===== config.mk =====
export PLATFORM = ihp-sg13g2
export DESIGN_NAME = alu_system_ctrl_seq_flat
export DESIGN_NICKNAME = d
export VERILOG_FILES = /design/src/rtl/alu_system_ctrl_seq_if.sv /design/src/rtl/alu_system_ctrl_seq.sv /design/src/flat_wrapper.sv
export SDC_FILE = /design/constraint.sdc
export NUM_CORES = 1
export LEC_CHECK = 0
export ABC_CLOCK_PERIOD_IN_PS = 3130
export BUFFER_PORTS_ARGS = -buffer_cell sg13g2_buf_2
export CAP_MARGIN = 20
export CELL_PAD_IN_SITES_DETAIL_PLACEMENT = 0
export CELL_PAD_IN_SITES_GLOBAL_PLACEMENT = 1
export CORE_ASPECT_RATIO = 0.75
export CORE_MARGIN = 35
export CORE_UTILIZATION = 41
export DETAILED_ROUTE_END_ITERATION = 6
export PLACE_DENSITY = 0.95
export SLEW_MARGIN = 20
export SYNTH_ARGS = -nofsm -noshare
export SYNTH_HDL_FRONTEND = slang
export SYNTH_SLANG_ARGS = --single-unit

===== constraint.sdc =====
create_clock -name i_clk -period 3.13 [get_ports i_clk]
set_input_delay 0.1565 -clock i_clk [delete_from_list [all_inputs] [get_ports i_clk]]
set_output_delay 0.1565 -clock i_clk [all_outputs]
set_load 0.01 [all_outputs]

===== src/rtl/alu_system_ctrl_seq_if.sv =====
// alu_system_ctrl_seq_if
// Bundle between the hardwired control sequencer and the ALU datapath top.
//   master : sequencer side, consumes IR_Out/ALU_Flags, drives all controls
//   slave  : datapath side, drives IR_Out/ALU_Flags, consumes all controls
// Signals:
//   IR_Out[15:0]      instruction register contents
//   ALU_Flags[3:0]    {O,N,C,Z}, Z = bit 0
//   RF_*  / ARF_*     register file / address register file controls
//   ALU_FunSel        ALU function
//   IR_*              instruction register controls
//   Mem_WR, Mem_CS    memory write strobe, chip select (active-low)
//   Mux*Sel           datapath mux selects
//   Halted, Illegal   sequencer status
//   State             current sequencer state (debug)
interface alu_system_ctrl_seq_if;
    logic [15:0] IR_Out;
    logic [3:0]  ALU_Flags;
    logic [2:0]  RF_O1Sel;
    logic [2:0]  RF_O2Sel;
    logic [1:0]  RF_FunSel;
    logic [3:0]  RF_RSel;
    logic [3:0]  RF_TSel;
    logic [3:0]  ALU_FunSel;
    logic [1:0]  ARF_OutASel;
    logic [1:0]  ARF_OutBSel;
    logic [1:0]  ARF_FunSel;
    logic [3:0]  ARF_RSel;
    logic        IR_LH;
    logic        IR_Enable;
    logic [1:0]  IR_Funsel;
    logic        Mem_WR;
    logic        Mem_CS;
    logic [1:0]  MuxASel;
    logic [1:0]  MuxBSel;
    logic        MuxCSel;
    logic        Halted;
    logic        Illegal;
    logic [2:0]  State;

    modport master (
        input  IR_Out, ALU_Flags,
        output RF_O1Sel, RF_O2Sel, RF_FunSel, RF_RSel, RF_TSel, ALU_FunSel,
               ARF_OutASel, ARF_OutBSel, ARF_FunSel, ARF_RSel,
               IR_LH, IR_Enable, IR_Funsel, Mem_WR, Mem_CS,
               MuxASel, MuxBSel, MuxCSel, Halted, Illegal, State
    );

    modport slave (
        output IR_Out, ALU_Flags,
        input  RF_O1Sel, RF_O2Sel, RF_FunSel, RF_RSel, RF_TSel, ALU_FunSel,
               ARF_OutASel, ARF_OutBSel, ARF_FunSel, ARF_RSel,
               IR_LH, IR_Enable, IR_Funsel, Mem_WR, Mem_CS,
               MuxASel, MuxBSel, MuxCSel, Halted, Illegal, State
    );
endinterface


===== src/rtl/alu_system_ctrl_seq.sv =====
// alu_system_ctrl_seq
// Hardwired fetch/decode/execute control sequencer for the ALU datapath.
// Ports:
//   i_clk    rising-edge clock
//   i_rst_n  asynchronous active-low reset
//   bus      alu_system_ctrl_seq_if.master (IR/flags in, all controls out)
// Parameter:
//   STEP_CYCLES  cycles each micro-step is held (>= 1)
// Optional build macro:
//   ALU_SYSTEM_CTRL_ILLEGAL_TRAP_EN  opcodes 7-E halt with Illegal=1
//                                    (otherwise they run as a one-step NOP)
//
// state    | meaning
// ---------+------------------------------------------------------
// CLR      | clear all registers once after reset release
// FETCH_L  | IR low byte <- M[PC], PC <- PC+1
// FETCH_H  | IR high byte <- M[PC], PC <- PC+1
// DECODE   | sample opcode, register index and Z flag
// EXEC1    | first execute step
// EXEC2    | second execute step (LDM, ST only)
// HALT     | stopped until reset
module alu_system_ctrl_seq #(
    parameter int STEP_CYCLES = 2
) (
    input  logic                        i_clk,
    input  logic                        i_rst_n,
    alu_system_ctrl_seq_if.master       bus
);

    localparam int SW = (STEP_CYCLES > 1) ? $clog2(STEP_CYCLES) : 1;
    localparam logic [SW-1:0] LAST = SW'(STEP_CYCLES - 1);

    typedef enum logic [2:0] {
        S_CLR     = 3'b000,
        S_FETCH_L = 3'b001,
        S_FETCH_H = 3'b010,
        S_DECODE  = 3'b011,
        S_EXEC1   = 3'b100,
        S_EXEC2   = 3'b101,
        S_HALT    = 3'b110
    } state_t;

    typedef struct packed {
        logic [2:0] rf_o1sel;
        logic [2:0] rf_o2sel;
        logic [1:0] rf_funsel;
        logic [3:0] rf_rsel;
        logic [3:0] rf_tsel;
        logic [3:0] alu_funsel;
        logic [1:0] arf_outasel;
        logic [1:0] arf_outbsel;
        logic [1:0] arf_funsel;
        logic [3:0] arf_rsel;
        logic       ir_lh;
        logic       ir_enable;
        logic [1:0] ir_funsel;
        logic       mem_wr;
        logic       mem_cs;
        logic [1:0] muxasel;
        logic [1:0] muxbsel;
        logic       muxcsel;
        logic       halted;
        logic       illegal;
    } ctrl_t;

    localparam ctrl_t IDLE = ctrl_t'(43'h80);   // everything 0 except Mem_CS=1

    state_t         r_state;
    logic [SW-1:0]  r_step;
    logic [3:0]     r_op;
    logic [1:0]     r_reg;
    logic           r_z;
    ctrl_t          r_ctrl;

    state_t         w_nxt_state;
    logic [SW-1:0]  w_nxt_step;
    logic           w_last;
    logic           w_wr;
    logic [3:0]     w_op;
    logic [1:0]     w_reg;
    logic           w_z;
    logic [3:0]     w_rsel;
    ctrl_t          w_ctrl;
    logic           w_unused;

    assign w_unused = ^{bus.IR_Out[11:10], bus.IR_Out[7:0], bus.ALU_Flags[3:1]};

`ifdef ALU_SYSTEM_CTRL_ILLEGAL_TRAP_EN
    logic w_is_ill;
    assign w_is_ill = (w_op >= 4'h7) && (w_op <= 4'hE);
`endif

    // Outputs are registered, so everything below is evaluated for the
    // state/step that will be current after the next edge. Leaving DECODE,
    // the opcode is taken straight from IR since it is latched on that edge.
    always_comb begin
        w_last     = (r_step == LAST);
        w_nxt_step = w_last ? '0 : r_step + 1'b1;
        w_op       = (r_state == S_DECODE) ? bus.IR_Out[15:12] : r_op;
        w_reg      = (r_state == S_DECODE) ? bus.IR_Out[9:8]   : r_reg;
        w_z        = (r_state == S_DECODE) ? bus.ALU_Flags[0]  : r_z;
        w_rsel     = 4'b1000 >> w_reg;

        w_nxt_state = r_state;
        if (w_last) begin
            case (r_state)
                S_CLR:     w_nxt_state = S_FETCH_L;
                S_FETCH_L: w_nxt_state = S_FETCH_H;
                S_FETCH_H: w_nxt_state = S_DECODE;
                S_DECODE:  w_nxt_state = S_EXEC1;
                S_EXEC1: begin
                    if (w_op == 4'h1 || w_op == 4'h2)
                        w_nxt_state = S_EXEC2;
                    else if (w_op == 4'hF)
                        w_nxt_state = S_HALT;
`ifdef ALU_SYSTEM_CTRL_ILLEGAL_TRAP_EN
                    else if (w_is_ill)
                        w_nxt_state = S_HALT;
`endif
                    else
                        w_nxt_state = S_FETCH_L;
                end
                S_EXEC2:   w_nxt_state = S_FETCH_L;
                default:   w_nxt_state = S_HALT;
            endcase
        end

        // Write-class fields only on the final cycle of a step.
        w_wr   = (w_nxt_step == LAST);
        w_ctrl = IDLE;
        case (w_nxt_state)
            S_CLR: begin
                if (w_wr) begin
                    w_ctrl.arf_rsel  = 4'b1111;
                    w_ctrl.rf_rsel   = 4'b1111;
                    w_ctrl.rf_tsel   = 4'b1111;
                    w_ctrl.ir_enable = 1'b1;
                end
            end
            S_FETCH_L, S_FETCH_H: begin
                w_ctrl.arf_outbsel = 2'b11;
                w_ctrl.mem_cs      = 1'b0;
                w_ctrl.ir_funsel   = 2'b01;
                w_ctrl.ir_lh       = (w_nxt_state == S_FETCH_H);
                w_ctrl.arf_funsel  = 2'b10;
                if (w_wr) begin
                    w_ctrl.ir_enable = 1'b1;
                    w_ctrl.arf_rsel  = 4'b1000;
                end
            end
            S_EXEC1: begin
                case (w_op)
                    4'h0: begin
                        w_ctrl.muxasel   = 2'b10;
                        w_ctrl.rf_funsel = 2'b01;
                        if (w_wr) w_ctrl.rf_rsel = w_rsel;
                    end
                    4'h1, 4'h2: begin
                        w_ctrl.muxbsel    = 2'b10;
                        w_ctrl.arf_funsel = 2'b01;
                        if (w_wr) w_ctrl.arf_rsel = 4'b0100;
                    end
                    4'h3, 4'h4: begin
                        w_ctrl.rf_funsel = (w_op == 4'h3) ? 2'b11 : 2'b10;
                        if (w_wr) w_ctrl.rf_rsel = w_rsel;
                    end
                    4'h5, 4'h6: begin
                        if (w_op == 4'h5 || w_z) begin
                            w_ctrl.muxbsel    = 2'b10;
                            w_ctrl.arf_funsel = 2'b01;
                            if (w_wr) w_ctrl.arf_rsel = 4'b1000;
                        end
                    end
                    default: ;
                endcase
            end
            S_EXEC2: begin
                w_ctrl.arf_outbsel = 2'b00;
                w_ctrl.mem_cs      = 1'b0;
                if (w_op == 4'h1) begin
                    w_ctrl.muxasel   = 2'b01;
                    w_ctrl.rf_funsel = 2'b01;
                    if (w_wr) w_ctrl.rf_rsel = w_rsel;
                end else begin
                    w_ctrl.rf_o1sel   = {1'b1, w_reg};
                    w_ctrl.muxcsel    = 1'b0;
                    w_ctrl.alu_funsel = 4'b0000;
                    if (w_wr) w_ctrl.mem_wr = 1'b1;
                end
            end
            S_HALT: begin
                w_ctrl.halted = 1'b1;
`ifdef ALU_SYSTEM_CTRL_ILLEGAL_TRAP_EN
                w_ctrl.illegal = w_is_ill;
`endif
            end
            default: ;
        endcase
    end

    always_ff @(posedge i_clk or negedge i_rst_n) begin
        if (!i_rst_n) begin
            r_state <= S_CLR;
            r_step  <= '0;
            r_op    <= '0;
            r_reg   <= '0;
            r_z     <= 1'b0;
            r_ctrl  <= IDLE;
        end else begin
            r_state <= w_nxt_state;
            r_step  <= w_nxt_step;
            r_op    <= w_op;
            r_reg   <= w_reg;
            r_z     <= w_z;
            r_ctrl  <= w_ctrl;
        end
    end

    assign bus.RF_O1Sel    = r_ctrl.rf_o1sel;
    assign bus.RF_O2Sel    = r_ctrl.rf_o2sel;
    assign bus.RF_FunSel   = r_ctrl.rf_funsel;
    assign bus.RF_RSel     = r_ctrl.rf_rsel;
    assign bus.RF_TSel     = r_ctrl.rf_tsel;
    assign bus.ALU_FunSel  = r_ctrl.alu_funsel;
    assign bus.ARF_OutASel = r_ctrl.arf_outasel;
    assign bus.ARF_OutBSel = r_ctrl.arf_outbsel;
    assign bus.ARF_FunSel  = r_ctrl.arf_funsel;
    assign bus.ARF_RSel    = r_ctrl.arf_rsel;
    assign bus.IR_LH       = r_ctrl.ir_lh;
    assign bus.IR_Enable   = r_ctrl.ir_enable;
    assign bus.IR_Funsel   = r_ctrl.ir_funsel;
    assign bus.Mem_WR      = r_ctrl.mem_wr;
    assign bus.Mem_CS      = r_ctrl.mem_cs;
    assign bus.MuxASel     = r_ctrl.muxasel;
    assign bus.MuxBSel     = r_ctrl.muxbsel;
    assign bus.MuxCSel     = r_ctrl.muxcsel;
    assign bus.Halted      = r_ctrl.halted;
    assign bus.Illegal     = r_ctrl.illegal;
    assign bus.State       = r_state;

endmodule


===== src/flat_wrapper.sv =====
// flat-port wrapper written by rule: the top's interface ports become plain ports
module alu_system_ctrl_seq_flat 
#(
    parameter int STEP_CYCLES = 2
)
  (i_clk, i_rst_n, bus_IR_Out, bus_ALU_Flags, bus_RF_O1Sel, bus_RF_O2Sel, bus_RF_FunSel, bus_RF_RSel, bus_RF_TSel, bus_ALU_FunSel, bus_ARF_OutASel, bus_ARF_OutBSel, bus_ARF_FunSel, bus_ARF_RSel, bus_IR_LH, bus_IR_Enable, bus_IR_Funsel, bus_Mem_WR, bus_Mem_CS, bus_MuxASel, bus_MuxBSel, bus_MuxCSel, bus_Halted, bus_Illegal, bus_State);
  alu_system_ctrl_seq_if bus_i ();
  input  logic i_clk;
  input  logic i_rst_n;
  input wire logic [$bits(bus_i.IR_Out)-1:0] bus_IR_Out;
  input wire logic [$bits(bus_i.ALU_Flags)-1:0] bus_ALU_Flags;
  output wire logic [$bits(bus_i.RF_O1Sel)-1:0] bus_RF_O1Sel;
  output wire logic [$bits(bus_i.RF_O2Sel)-1:0] bus_RF_O2Sel;
  output wire logic [$bits(bus_i.RF_FunSel)-1:0] bus_RF_FunSel;
  output wire logic [$bits(bus_i.RF_RSel)-1:0] bus_RF_RSel;
  output wire logic [$bits(bus_i.RF_TSel)-1:0] bus_RF_TSel;
  output wire logic [$bits(bus_i.ALU_FunSel)-1:0] bus_ALU_FunSel;
  output wire logic [$bits(bus_i.ARF_OutASel)-1:0] bus_ARF_OutASel;
  output wire logic [$bits(bus_i.ARF_OutBSel)-1:0] bus_ARF_OutBSel;
  output wire logic [$bits(bus_i.ARF_FunSel)-1:0] bus_ARF_FunSel;
  output wire logic [$bits(bus_i.ARF_RSel)-1:0] bus_ARF_RSel;
  output wire logic [$bits(bus_i.IR_LH)-1:0] bus_IR_LH;
  output wire logic [$bits(bus_i.IR_Enable)-1:0] bus_IR_Enable;
  output wire logic [$bits(bus_i.IR_Funsel)-1:0] bus_IR_Funsel;
  output wire logic [$bits(bus_i.Mem_WR)-1:0] bus_Mem_WR;
  output wire logic [$bits(bus_i.Mem_CS)-1:0] bus_Mem_CS;
  output wire logic [$bits(bus_i.MuxASel)-1:0] bus_MuxASel;
  output wire logic [$bits(bus_i.MuxBSel)-1:0] bus_MuxBSel;
  output wire logic [$bits(bus_i.MuxCSel)-1:0] bus_MuxCSel;
  output wire logic [$bits(bus_i.Halted)-1:0] bus_Halted;
  output wire logic [$bits(bus_i.Illegal)-1:0] bus_Illegal;
  output wire logic [$bits(bus_i.State)-1:0] bus_State;
  assign bus_i.IR_Out = bus_IR_Out;
  assign bus_i.ALU_Flags = bus_ALU_Flags;
  assign bus_RF_O1Sel = bus_i.RF_O1Sel;
  assign bus_RF_O2Sel = bus_i.RF_O2Sel;
  assign bus_RF_FunSel = bus_i.RF_FunSel;
  assign bus_RF_RSel = bus_i.RF_RSel;
  assign bus_RF_TSel = bus_i.RF_TSel;
  assign bus_ALU_FunSel = bus_i.ALU_FunSel;
  assign bus_ARF_OutASel = bus_i.ARF_OutASel;
  assign bus_ARF_OutBSel = bus_i.ARF_OutBSel;
  assign bus_ARF_FunSel = bus_i.ARF_FunSel;
  assign bus_ARF_RSel = bus_i.ARF_RSel;
  assign bus_IR_LH = bus_i.IR_LH;
  assign bus_IR_Enable = bus_i.IR_Enable;
  assign bus_IR_Funsel = bus_i.IR_Funsel;
  assign bus_Mem_WR = bus_i.Mem_WR;
  assign bus_Mem_CS = bus_i.Mem_CS;
  assign bus_MuxASel = bus_i.MuxASel;
  assign bus_MuxBSel = bus_i.MuxBSel;
  assign bus_MuxCSel = bus_i.MuxCSel;
  assign bus_Halted = bus_i.Halted;
  assign bus_Illegal = bus_i.Illegal;
  assign bus_State = bus_i.State;
  alu_system_ctrl_seq #(.STEP_CYCLES(STEP_CYCLES)) u_core (.i_clk(i_clk), .i_rst_n(i_rst_n), .bus(bus_i));
endmodule

## Word-level counts from Yosys, hierarchy flattened

Cells that the tools add are included.

| operators by class | value |
|---|---|
| muxes and demuxes | 40 |
| shift operators | 1 |
| divide/modulo/power cells | 0 |
| bitwise logic cells | 0 |
| equality and inequality tests | 17 |
| multiply operators | 0 |
| $lt $le $gt $ge | 0 |
| reduce and logical (&&, ||, !) cells | 12 |
| $add $sub $neg | 1 |

Operators by type and width:

| kind | count |
|---|---|
| 4-bit one-hot mux with 3 select lines | 2 |
| 6-bit one-hot mux with 2 select lines | 2 |
| 4-bit 2-to-1 mux | 5 |
| 3-bit 2-to-1 mux | 6 |
| 2-bit one-hot mux with 2 select lines | 4 |
| 3-bit == test, second input constant | 5 |
| 3-bit one-hot mux with 5 select lines | 1 |
| 4-bit by 3-bit == test with 1-bit output, second input constant | 3 |
| 1-bit 2-to-1 mux | 12 |
| 2-bit 2-to-1 mux | 5 |
| 5-bit 2-to-1 mux | 2 |
| 2-bit OR reduction | 5 |
| 3-bit by 2-bit == test with 1-bit output, second input constant | 3 |
| 4-bit by 2-bit == test with 1-bit output, second input constant | 2 |
| 8-bit 2-to-1 mux | 1 |
| 3-bit by 1-bit == test with 1-bit output, second input constant | 2 |
| 3-bit logical NOT | 2 |
| 3-bit OR reduction | 2 |
| 4-bit by 1-bit == test with 1-bit output, second input constant | 1 |
| 4-bit == test, second input constant | 1 |
| 4-bit logical NOT | 1 |
| 4-bit by 2-bit right shift with 4-bit output, first input constant | 1 |
| 1-bit logical OR | 2 |
| 1-bit adder, second input constant | 1 |

| storage, ports and cells | value |
|---|---|
| bits in read-only memories | 0 |
| RAM bits | 0 |
| memories | 0 |
| flip-flop bits (word level) | 42 |
| bits of input ports | 22 |
| latch bits | 0 |

## Longest topological paths before layout

Gate-level depths: netlist of run 1.

| depth | value |
|---|---|
| depth in word-level cells | 10 |
| gate-level depth with buffers | 9 |
| depth with buffers taken out | 6 |

## Worst setup path before layout of run 1

Ideal clock, no wire load.

| timing | value |
|---|---|
| kind | register to register |
| from | reg u_core.r_state[2] (netlist: u_core.bus.State[2]) |
| to | reg u_core.r_ctrl, in the netlist u_core.bus.RF_FunSel[0] |
| period minus slack after synthesis | 1.264 ns |
| path buffers | 2 |
| setup slack | 1.866 ns |
| stages on the path, launching flop included | 9 |
| arrival | 1.145 ns |
| cell sequence | dfrbpq_1 nand3b_1 buf_4 mux2_2 a221oi_1 buf_4 or2_1 nor3_1 or2_1 |

RTL lines:

| what | line | text |
|---|---|---|
| start, declared | alu_system_ctrl_seq.sv:68 | `state_t r_state;` |
| start signal, assigned | alu_system_ctrl_seq.sv:210 | `r_state <= w_nxt_state;` |
| end signal, assigned | alu_system_ctrl_seq.sv:215 | `r_ctrl <= w_ctrl;` |
| end, declared | alu_system_ctrl_seq.sv:73 | `ctrl_t r_ctrl;` |

==> qor.yml, run 1 <==
logic_synthesis:
  synthCells: 183
  top_ff_cell_synth: "sg13g2_dfrbpq_1"
  netlist_area_sq_um: 3000
  share_of_cell_area_taken_by_muxes_after_synthesis: 0.0550
  syn_area_per_cell_sq_um: 16.4
  ys_types: 32
  synth_comb_area_leader: "simple AND/OR/NAND/NOR gates"
  yosysSeqAreaShare: 0.522
  synth_simple_gate_area_frac: 0.205
  yosys_register_bits: 32
  yosys.area_share.xor_xnor: 0.0145
  synth_compound_area_frac: 0.0967
  yosysWarnings: 1
clock_network:
  post-cts-setup-buffer-count: 0
  cts_htree_levels: 3
  max-clock-path-buffers: 2
  clk_transition_reported_paths_ps: 40
  hold_buffers_post_cts: 0
  root_buffer: "sg13g2_buf_4"
  cts_tree: "built"
  tritoncts.num_buffers: 9
  numClockSinks: 32
  resize_count_post_cts: 0
  clk-insertion-delay-late_ps: 220
die:
  core.rowCount: 18
  dieHeight_um: 144
  well_tap_count: 0
  floorplan.die_area_sq_um: 24300
  floorplan.core_area_sq_um: 6700
  io-pin-count: 68
  starting_density_of_the_core: 0.449
  chip_width_um: 169
timing:
  setup_violating_endpoint_count_in_the_final_report: 0
  final.setup.tns_ps: 0
  layout_worst_path_cycle_share: 0.555
  clock_skew_ps: 8.16
  period_needed_ps: 1740
  finalMaxSlewViolations: 0
  setup_ws_ps: 1390
  fmax_mhz: 575
  rsz_0062_raised_after_global_routing: "false"
  count_of_endpoints_failing_hold_in_the_final_timing_report: 0
  tightestPinTransition_ps: 360
  relSlewSlack: 0.857
  number_of_max_fanout_violations_in_the_final_report: 0
critical_path:
  setup.worst_path.start_class: "flip-flop"
  reg2reg_slack_ps: 1390
  depth_of_the_worst_register_to_register_path: 8
  critical_r2r_launch: "u_core.bus.State[0]"
  critPathArrivalTime_ps: 1820
  timing.rr.end: "u_core.bus.RF_RSel[3]"
  critical_path.max_fanout: 8
  cp-end-kind: "flip-flop"
  worst_ep_required_time_ps: 3210
  worst-setup-path-type: "flip-flop to flip-flop"
run_status:
  status: "finished clean"
place:
  buffer_ports.inserted: 41
  dp_hpwl_mm: 5.11
  routability_congestion_estimate_from_global_placement: 0.541
  preCtsSetupSlack_ps: 1430
  placed_cell_area_sq_um: 3290
layout:
  antenna_cells: 0
  final_net_count: 250
  layout_filler_cell_count: 409
  post-route-cell-area_sq_um: 3420
  layout_common_cells: "41 x sg13g2_buf_2, 32 x sg13g2_dfrbpq_1, 15 x sg13g2_o21ai_1"
  area_growth_pct: 14.0
  final_common_cell: "sg13g2_buf_2"
  layout.core_utilization: 0.511
  layout_cell_share_with_drive_strength_beyond_1: 0.243
global_routing:
  grt_antenna_before_repair: 0
  global_route.overflow_total: 0
  grtUsageTotal: 0.0340
  grt_max_degree: 9
  first_global_vias: 1301
  grt_first_pass_wirelength_mm: 9.02
detailed_routing:
  vias: 1262
  dr.first_iter.drc_count: 41
  total_iterations_of_the_first_detailed_routing_run: 4
  detail_route.vias_per_cell: 5.58
  drt-total-wl_mm: 6.22
  drc: 0
  routedWlPerCell_um: 27.5
  detail-route-antenna-nets: 0
power_and_ir_drop:
  power.ir.vdd_worst_uv: 1690
  design_power_total_w: 0.00115
  power-per-cell-area_nw_per_um2: 336
  total_leakage_power_nw: 218
min_path:
  hp-class: "input port to asynchronous set/reset pin"
run:
  count_of_maximum_capacitance_violations: 0
-- layer usage --
metal | wire [um] | share of wire | GRT usage
Metal2 | 3150 | 0.51 | 0.0784
Metal3 | 3060 | 0.49 | 0.0593
Metal4 | 7 | 0.0011 | 0
Metal5 | 0 | 0 | 0
-- cell usage after synthesis, drive strengths merged, types with 3 or more instances --
master	n	share of area
nor2	13	0.033
nand2	7	0.017
nor2b	6	0.018
o21ai	15	0.045
nand2b	6	0.020
a21oi	13	0.039
and2	6	0.018
inv	11	0.021
or2	6	0.018
mux2	9	0.055
nand3b	3	0.013
buf	30	0.083
nor3	10	0.033
dfrbpq	32	0.52
-- worst max-delay path: stages (launching register included) --
cell and delay (ps):
sg13g2_dfrbpq_1 270, sg13g2_nand3b_1 230, sg13g2_buf_1 190, sg13g2_buf_1 200, sg13g2_mux2_1 180, sg13g2_or4_1 230, sg13g2_o21ai_1 50, sg13g2_o21ai_1 140
sg13g2_o21ai_1 120
-- cell families (layout without fill, tap and decap cells) --
group | count (synthesis) | count (layout)
AOI/OAI and AO/OA | 31 | 31
other | 1 | 13
buffers and inverters | 41 | 72
muxes | 9 | 9
xor gates and xnor gates | 3 | 3
and+or+nand+nor | 66 | 66
DFF | 32 | 32
-- report_power, final --
part           total [W]  switching (W)  internal [W]
sequential      0.000695      0.0000494      0.000646
combinational   0.000258       0.000134      0.000124
clock           0.000196      0.0000911      0.000105
-- area by class of cell --
cell class              instances  area (sq um)  share of cell area
multi-input cells             109          1120               0.326
flip-flops and latches         32          1570               0.458
clock buffers                   9           131              0.0382
tie cells                      13          94.3              0.0276
repair buffers                 52           452               0.132
inverters                      11          61.7              0.0180
-- metrics by stage --
| step | cells | hold slack (ps) |
|---|---|---|
| 2_1_floorplan | 195 | 254 |
| 3_3_place_gp | 217 | 308 |
| 3_5_place_dp | 217 | 313 |
| 4_1_cts | 226 | 133 |
| 5_1_grt | 226 | 126 |
| 6_report | 226 | 139 |
-- worst max-delay path by stage --
stage | from | to | slack (ps) | cells after the start
5_1_grt | u_core.bus.State[2] | u_core.bus.RF_RSel[1] | 1270 | 8
3_3_place_gp | u_core.bus.State[2] | u_core.bus.RF_RSel[3] | 1470 | 8
3_5_place_dp | u_core.bus.State[2] | u_core.bus.RF_RSel[2] | 1430 | 8
4_1_cts | u_core.bus.State[2] | u_core.bus.RF_RSel[2] | 1400 | 8
2_1_floorplan | u_core.bus.State[2] | u_core.bus.RF_FunSel[0] | 1870 | 8
6_report | u_core.bus.State[0] | u_core.bus.RF_RSel[3] | 1390 | 8
Power figures use the tool's default switching activity.
==> inputs of run 2 (changes only) <==
- ABC_CLOCK_PERIOD_IN_PS: 3130 -> 1700
- CORE_UTILIZATION: 41 -> 38
- PLACE_DENSITY: 0.95 -> 0.93
- clock period: 3.13 -> 1.7 ns (I/O delays scaled with it)
==> qor.yml, run 2 (synthesis gave the netlist of run 1 again) <==
place:
  placed_cell_area_sq_um: 3310
  dp_hpwl_mm: 5.21
  routability_congestion_estimate_from_global_placement: 0.546
  buffer_ports.inserted: 41
timing:
  relSlewSlack: 0.871
  final.setup.tns_ps: 0
  count_of_endpoints_failing_hold_in_the_final_timing_report: 0
  rsz_0062_raised_after_global_routing: "false"
  setup_violating_endpoint_count_in_the_final_report: 0
  layout_worst_path_cycle_share: 0.905
  period_needed_ps: 1540
  finalMaxSlewViolations: 0
  number_of_max_fanout_violations_in_the_final_report: 0
  timing.hold.ws_ps: 62.7
  clock_skew_ps: 5.59
  tightestPinTransition_ps: 325
  fmax_mhz: 650
layout:
  final_net_count: 252
  layout_cell_share_with_drive_strength_beyond_1: 0.241
  layout.core_utilization: 0.468
  antenna_cells: 0
  final_common_cell: "sg13g2_buf_2"
  area_growth_pct: 14.4
  layout_common_cells: "41 x sg13g2_buf_2, 32 x sg13g2_dfrbpq_1, 15 x sg13g2_o21ai_1"
  area.sequential_sq_um: 1570
  multi_input_area_sq_um: 1120
  layout_filler_cell_count: 439
  post-route-cell-area_sq_um: 3440
die:
  starting_density_of_the_core: 0.409
  well_tap_count: 0
  io-pin-count: 68
  floorplan.die_area_sq_um: 25400
  chip_width_um: 173
  dieHeight_um: 147
  core.rowCount: 19
  floorplan.core_area_sq_um: 7340
global_routing:
  first_global_vias: 1321
  grtUsageTotal: 0.0336
  grt_antenna_before_repair: 0
  grt_first_pass_wirelength_mm: 9.05
  global_route.overflow_total: 0
  grt_max_degree: 9
clock_network:
  clk_transition_reported_paths_ps: 40
  hold_buffers_post_cts: 0
  tritoncts.num_buffers: 9
  post-cts-setup-buffer-count: 0
  clk-insertion-delay-late_ps: 220
  max-clock-path-buffers: 2
  resize_count_post_cts: 0
  cts_htree_levels: 3
  numClockSinks: 32
  cts_tree: "built"
  root_buffer: "sg13g2_buf_4"
critical_path:
  critical_path.max_fanout: 8
  max_stage_delay_ps: 330
  critPathArrivalTime_ps: 1650
  worst_path_max_delay_cell: "sg13g2_nand3b_1"
  cp-end-kind: "flip-flop"
  setup.worst_path.start_class: "flip-flop"
  cpMostUsedCell: "sg13g2_or2_1"
  worst_ep_required_time_ps: 1810
  crit_chain: "nand3b_1 > mux2_2 > a221oi_1 > buf_1 > or2_1 > nor3_1 > or2_1"
  worst-setup-path-type: "flip-flop to flip-flop"
detailed_routing:
  total_iterations_of_the_first_detailed_routing_run: 4
  top_layer_used: "Metal4"
  vias: 1282
  wl_metal4_um: 23
  drt-total-wl_mm: 6.36
  detail-route-antenna-nets: 0
  dr.first_iter.drc_count: 43
  routedWlPerCell_um: 27.9
  detail_route.wirelength.metal2_mm: 2.97
  detail_route.vias_per_cell: 5.62
  metal3WireLength_mm: 3.37
  drc: 0
min_path:
  hp-class: "input port to flip-flop"
power_and_ir_drop:
  power.ir.vdd_worst_uv: 5170
  total_leakage_power_nw: 262
  power-per-cell-area_nw_per_um2: 618
run_status:
  status: "finished clean"
run:
  count_of_maximum_capacitance_violations: 0
[run 2: path summary, 6_finish.rpt]
| path | from | cells past startpoint | end | slack [ps] |
|---|---|---|---|---|
| max in group asynchronous | i_rst_n | 3 | u_core.bus.RF_RSel[2] | 1130 |
| min reg2reg | u_core.r_z | 1 | u_core.r_z | 320 |
| min in group asynchronous | i_rst_n | 1 | u_core.bus.ARF_RSel[3] | 80 |
| max reg2reg | u_core.bus.State[2] | 7 | u_core.bus.RF_FunSel[0] | 160 |
| max | u_core.bus.State[2] | 7 | u_core.bus.RF_FunSel[0] | 160 |
| min | bus_ALU_Flags[0] | 2 | u_core.r_z | 60 |
[run 2: layer usage]
layer / up-vias / track usage
Metal1: 690 / -
Metal2: 586 / 0.0686
Metal3: 6 / 0.0656
Metal4: 0 / 0
Metal5: - / 0
[run 2: per-stage QoR]
step	total power [W]	worst slack (ps)	instances
finish	0.00213	162	228
global placement	0.00176	213	219
detailed placement	0.00178	172	219
CTS	0.00214	162	228
global route	0.00222	42.2	228
floorplan	0.00162	436	195
[run 2: area by class of cell]
type	instances	share of cell area
flip-flops and latches	32	0.456
repair buffers	54	0.136
clock buffers	9	0.0380
multi-input cells	109	0.325
tie cells	13	0.0275
inverters	11	0.0180
[run 2: critical path, delay by kind of cell (launching register included)]
family,cells,cell delay [ps]
AOI/OAI and AO/OA,1,170
muxes,1,270
buffers and inverters,1,150
and+or+nand+nor,4,590
DFF,1,240
[run 2: report_power, final]
part           switching [W]  internal [W]  total [W]
sequential         0.0000935       0.00119    0.00128
clock               0.000167      0.000193   0.000360
combinational       0.000253      0.000229   0.000483
total               0.000514       0.00161    0.00213
==> inputs of run 3 (changes only) <==
- HOLD_SLACK_MARGIN: not set -> 0.15
==> qor.yml, run 3 (synthesis gave the netlist of run 1 again) <==
run_status:
  status: "finished clean"
detailed_routing:
  routedWlPerCell_um: 27.3
  detail_route.vias_per_cell: 5.62
  drc: 0
  drt-total-wl_mm: 6.43
  detail-route-antenna-nets: 0
  total_iterations_of_the_first_detailed_routing_run: 4
  dr.first_iter.drc_count: 42
  vias: 1326
timing:
  layout_worst_path_cycle_share: 0.907
  number_of_max_fanout_violations_in_the_final_report: 0
  tightestPinTransition_ps: 325
  count_of_endpoints_failing_hold_in_the_final_timing_report: 0
  fmax_mhz: 649
  final.setup.tns_ps: 0
  finalMaxSlewViolations: 0
  rsz_0062_raised_after_global_routing: "false"
  clock_skew_ps: 7.39
  setup_ws_ps: 158
  period_needed_ps: 1540
  relSlewSlack: 0.871
  setup_violating_endpoint_count_in_the_final_report: 0
layout:
  layout_filler_cell_count: 430
  final_net_count: 260
  area_growth_pct: 18.8
  multi_input_area_sq_um: 1120
  final_common_cell: "sg13g2_buf_2"
  antenna_cells: 0
  layout_common_cells: "41 x sg13g2_buf_2, 32 x sg13g2_dfrbpq_1, 15 x sg13g2_o21ai_1"
  layout_cell_share_with_drive_strength_beyond_1: 0.233
  area.sequential_sq_um: 1570
global_routing:
  metal4_usage: 0
  global_route.overflow_total: 0
  first_global_vias: 1339
  grtUsageTotal: 0.0338
  grt_first_pass_wirelength_mm: 9.17
  grt_max_degree: 9
  metal2_routing_resource_usage_after_global_routing: 0.0706
  global_route.usage.metal3: 0.0648
  grt_busiest_layer: "Metal2"
  grt_antenna_before_repair: 0
run:
  count_of_maximum_capacitance_violations: 0
clock_network:
  root_buffer: "sg13g2_buf_4"
  clk-insertion-delay-late_ps: 220
  numClockSinks: 32
  clk_transition_reported_paths_ps: 40
  hold_buffers_post_cts: 8
  post-cts-setup-buffer-count: 0
  cts_htree_levels: 3
  max-clock-path-buffers: 2
  cts_tree: "built"
  tritoncts.num_buffers: 9
  resize_count_post_cts: 0
power_and_ir_drop:
  power-per-cell-area_nw_per_um2: 600
  power.ir.vdd_worst_uv: 5200
  total_leakage_power_nw: 257
critical_path:
  critPathArrivalTime_ps: 1630
  cpMostUsedCell: "sg13g2_o21ai_1"
  critical_path.max_fanout: 8
  setup.worst_path.start_class: "flip-flop"
  crit_chain: "nand3b_1 > buf_1 > mux2_1 > or4_1 > o21ai_1 > o21ai_1 > o21ai_1"
  max_stage_delay_ps: 330
  worst-setup-path-type: "flip-flop to flip-flop"
  worst_path_dominant_cell_family: "simple AND/OR/NAND/NOR gates"
  cp-end-kind: "flip-flop"
  worst_path_max_delay_cell: "sg13g2_nand3b_1"
  worst_ep_required_time_ps: 1790
  cp_num_buf_inv: 1
min_path:
  hp-class: "flip-flop to flip-flop"
die:
  dieHeight_um: 147
  starting_density_of_the_core: 0.409
  well_tap_count: 0
  core.rowCount: 19
  io-pin-count: 68
  floorplan.core_area_sq_um: 7340
  floorplan.die_area_sq_um: 25400
  chip_width_um: 173
place:
  routability_congestion_estimate_from_global_placement: 0.546
  dp_hpwl_mm: 5.21
  preCtsSetupSlack_ps: 172
  buffer_ports.inserted: 41
-- run 3: cell count changes in the layout (fill, tap and decap cells not counted), sizes merged --
cell	before	now
dlygate4sd3	0	8
-- run 3: power by group --
part / internal (W) / switching (W)
Sequential: 0.00119 / 0.0000940
Clock: 0.000193 / 0.000169
Combinational: 0.000239 / 0.000255
Total: 0.00162 / 0.000519
-- run 3: layer usage --
| metal | up-vias | routed length [um] | part of all wire |
|---|---|---|---|
| Metal5 | - | 0 | 0 |
| Metal4 | 0 | 36 | 0.0056 |
| Metal3 | 10 | 3350 | 0.52 |
| Metal2 | 609 | 3040 | 0.47 |
| Metal1 | 707 | - | - |
-- run 3: final timing paths --
| path | start | slack, ps | cells past startpoint | endpoint |
|---|---|---|---|---|
| max | u_core.bus.State[2] | 160 | 7 | u_core.bus.RF_RSel[1] |
| min | u_core.r_z | 320 | 1 | u_core.r_z |
| max reg2reg | u_core.bus.State[2] | 160 | 7 | u_core.bus.RF_RSel[1] |
| min reg2reg | u_core.r_z | 320 | 1 | u_core.r_z |
| max in group asynchronous | i_rst_n | 770 | 4 | u_core.bus.RF_RSel[2] |
| min in group asynchronous | i_rst_n | 440 | 2 | u_core.bus.ARF_RSel[3] |
-- run 3: cell type report --
type                            count  share of cell area
Multi-Input combinational cell    109               0.313
Inverter                           11              0.0173
Timing Repair Buffer               62               0.167
Sequential cell                    32               0.439
Clock buffer                        9              0.0366
Tie cell                           13              0.0264
-- run 3: stage by stage --
step | utilization | hold slack (ps) | instance area (sq um) | power [W] | std cells
global placement | 0.450 | 294 | 3310 | 0.00176 | 219
detailed placement | 0.450 | 289 | 3310 | 0.00178 | 219
finish | 0.486 | 319 | 3570 | 0.00214 | 236
CTS | 0.486 | 317 | 3570 | 0.00215 | 236
floorplan | - | 182 | 3090 | 0.00162 | 195
global route | 0.486 | 334 | 3570 | 0.00224 | 236
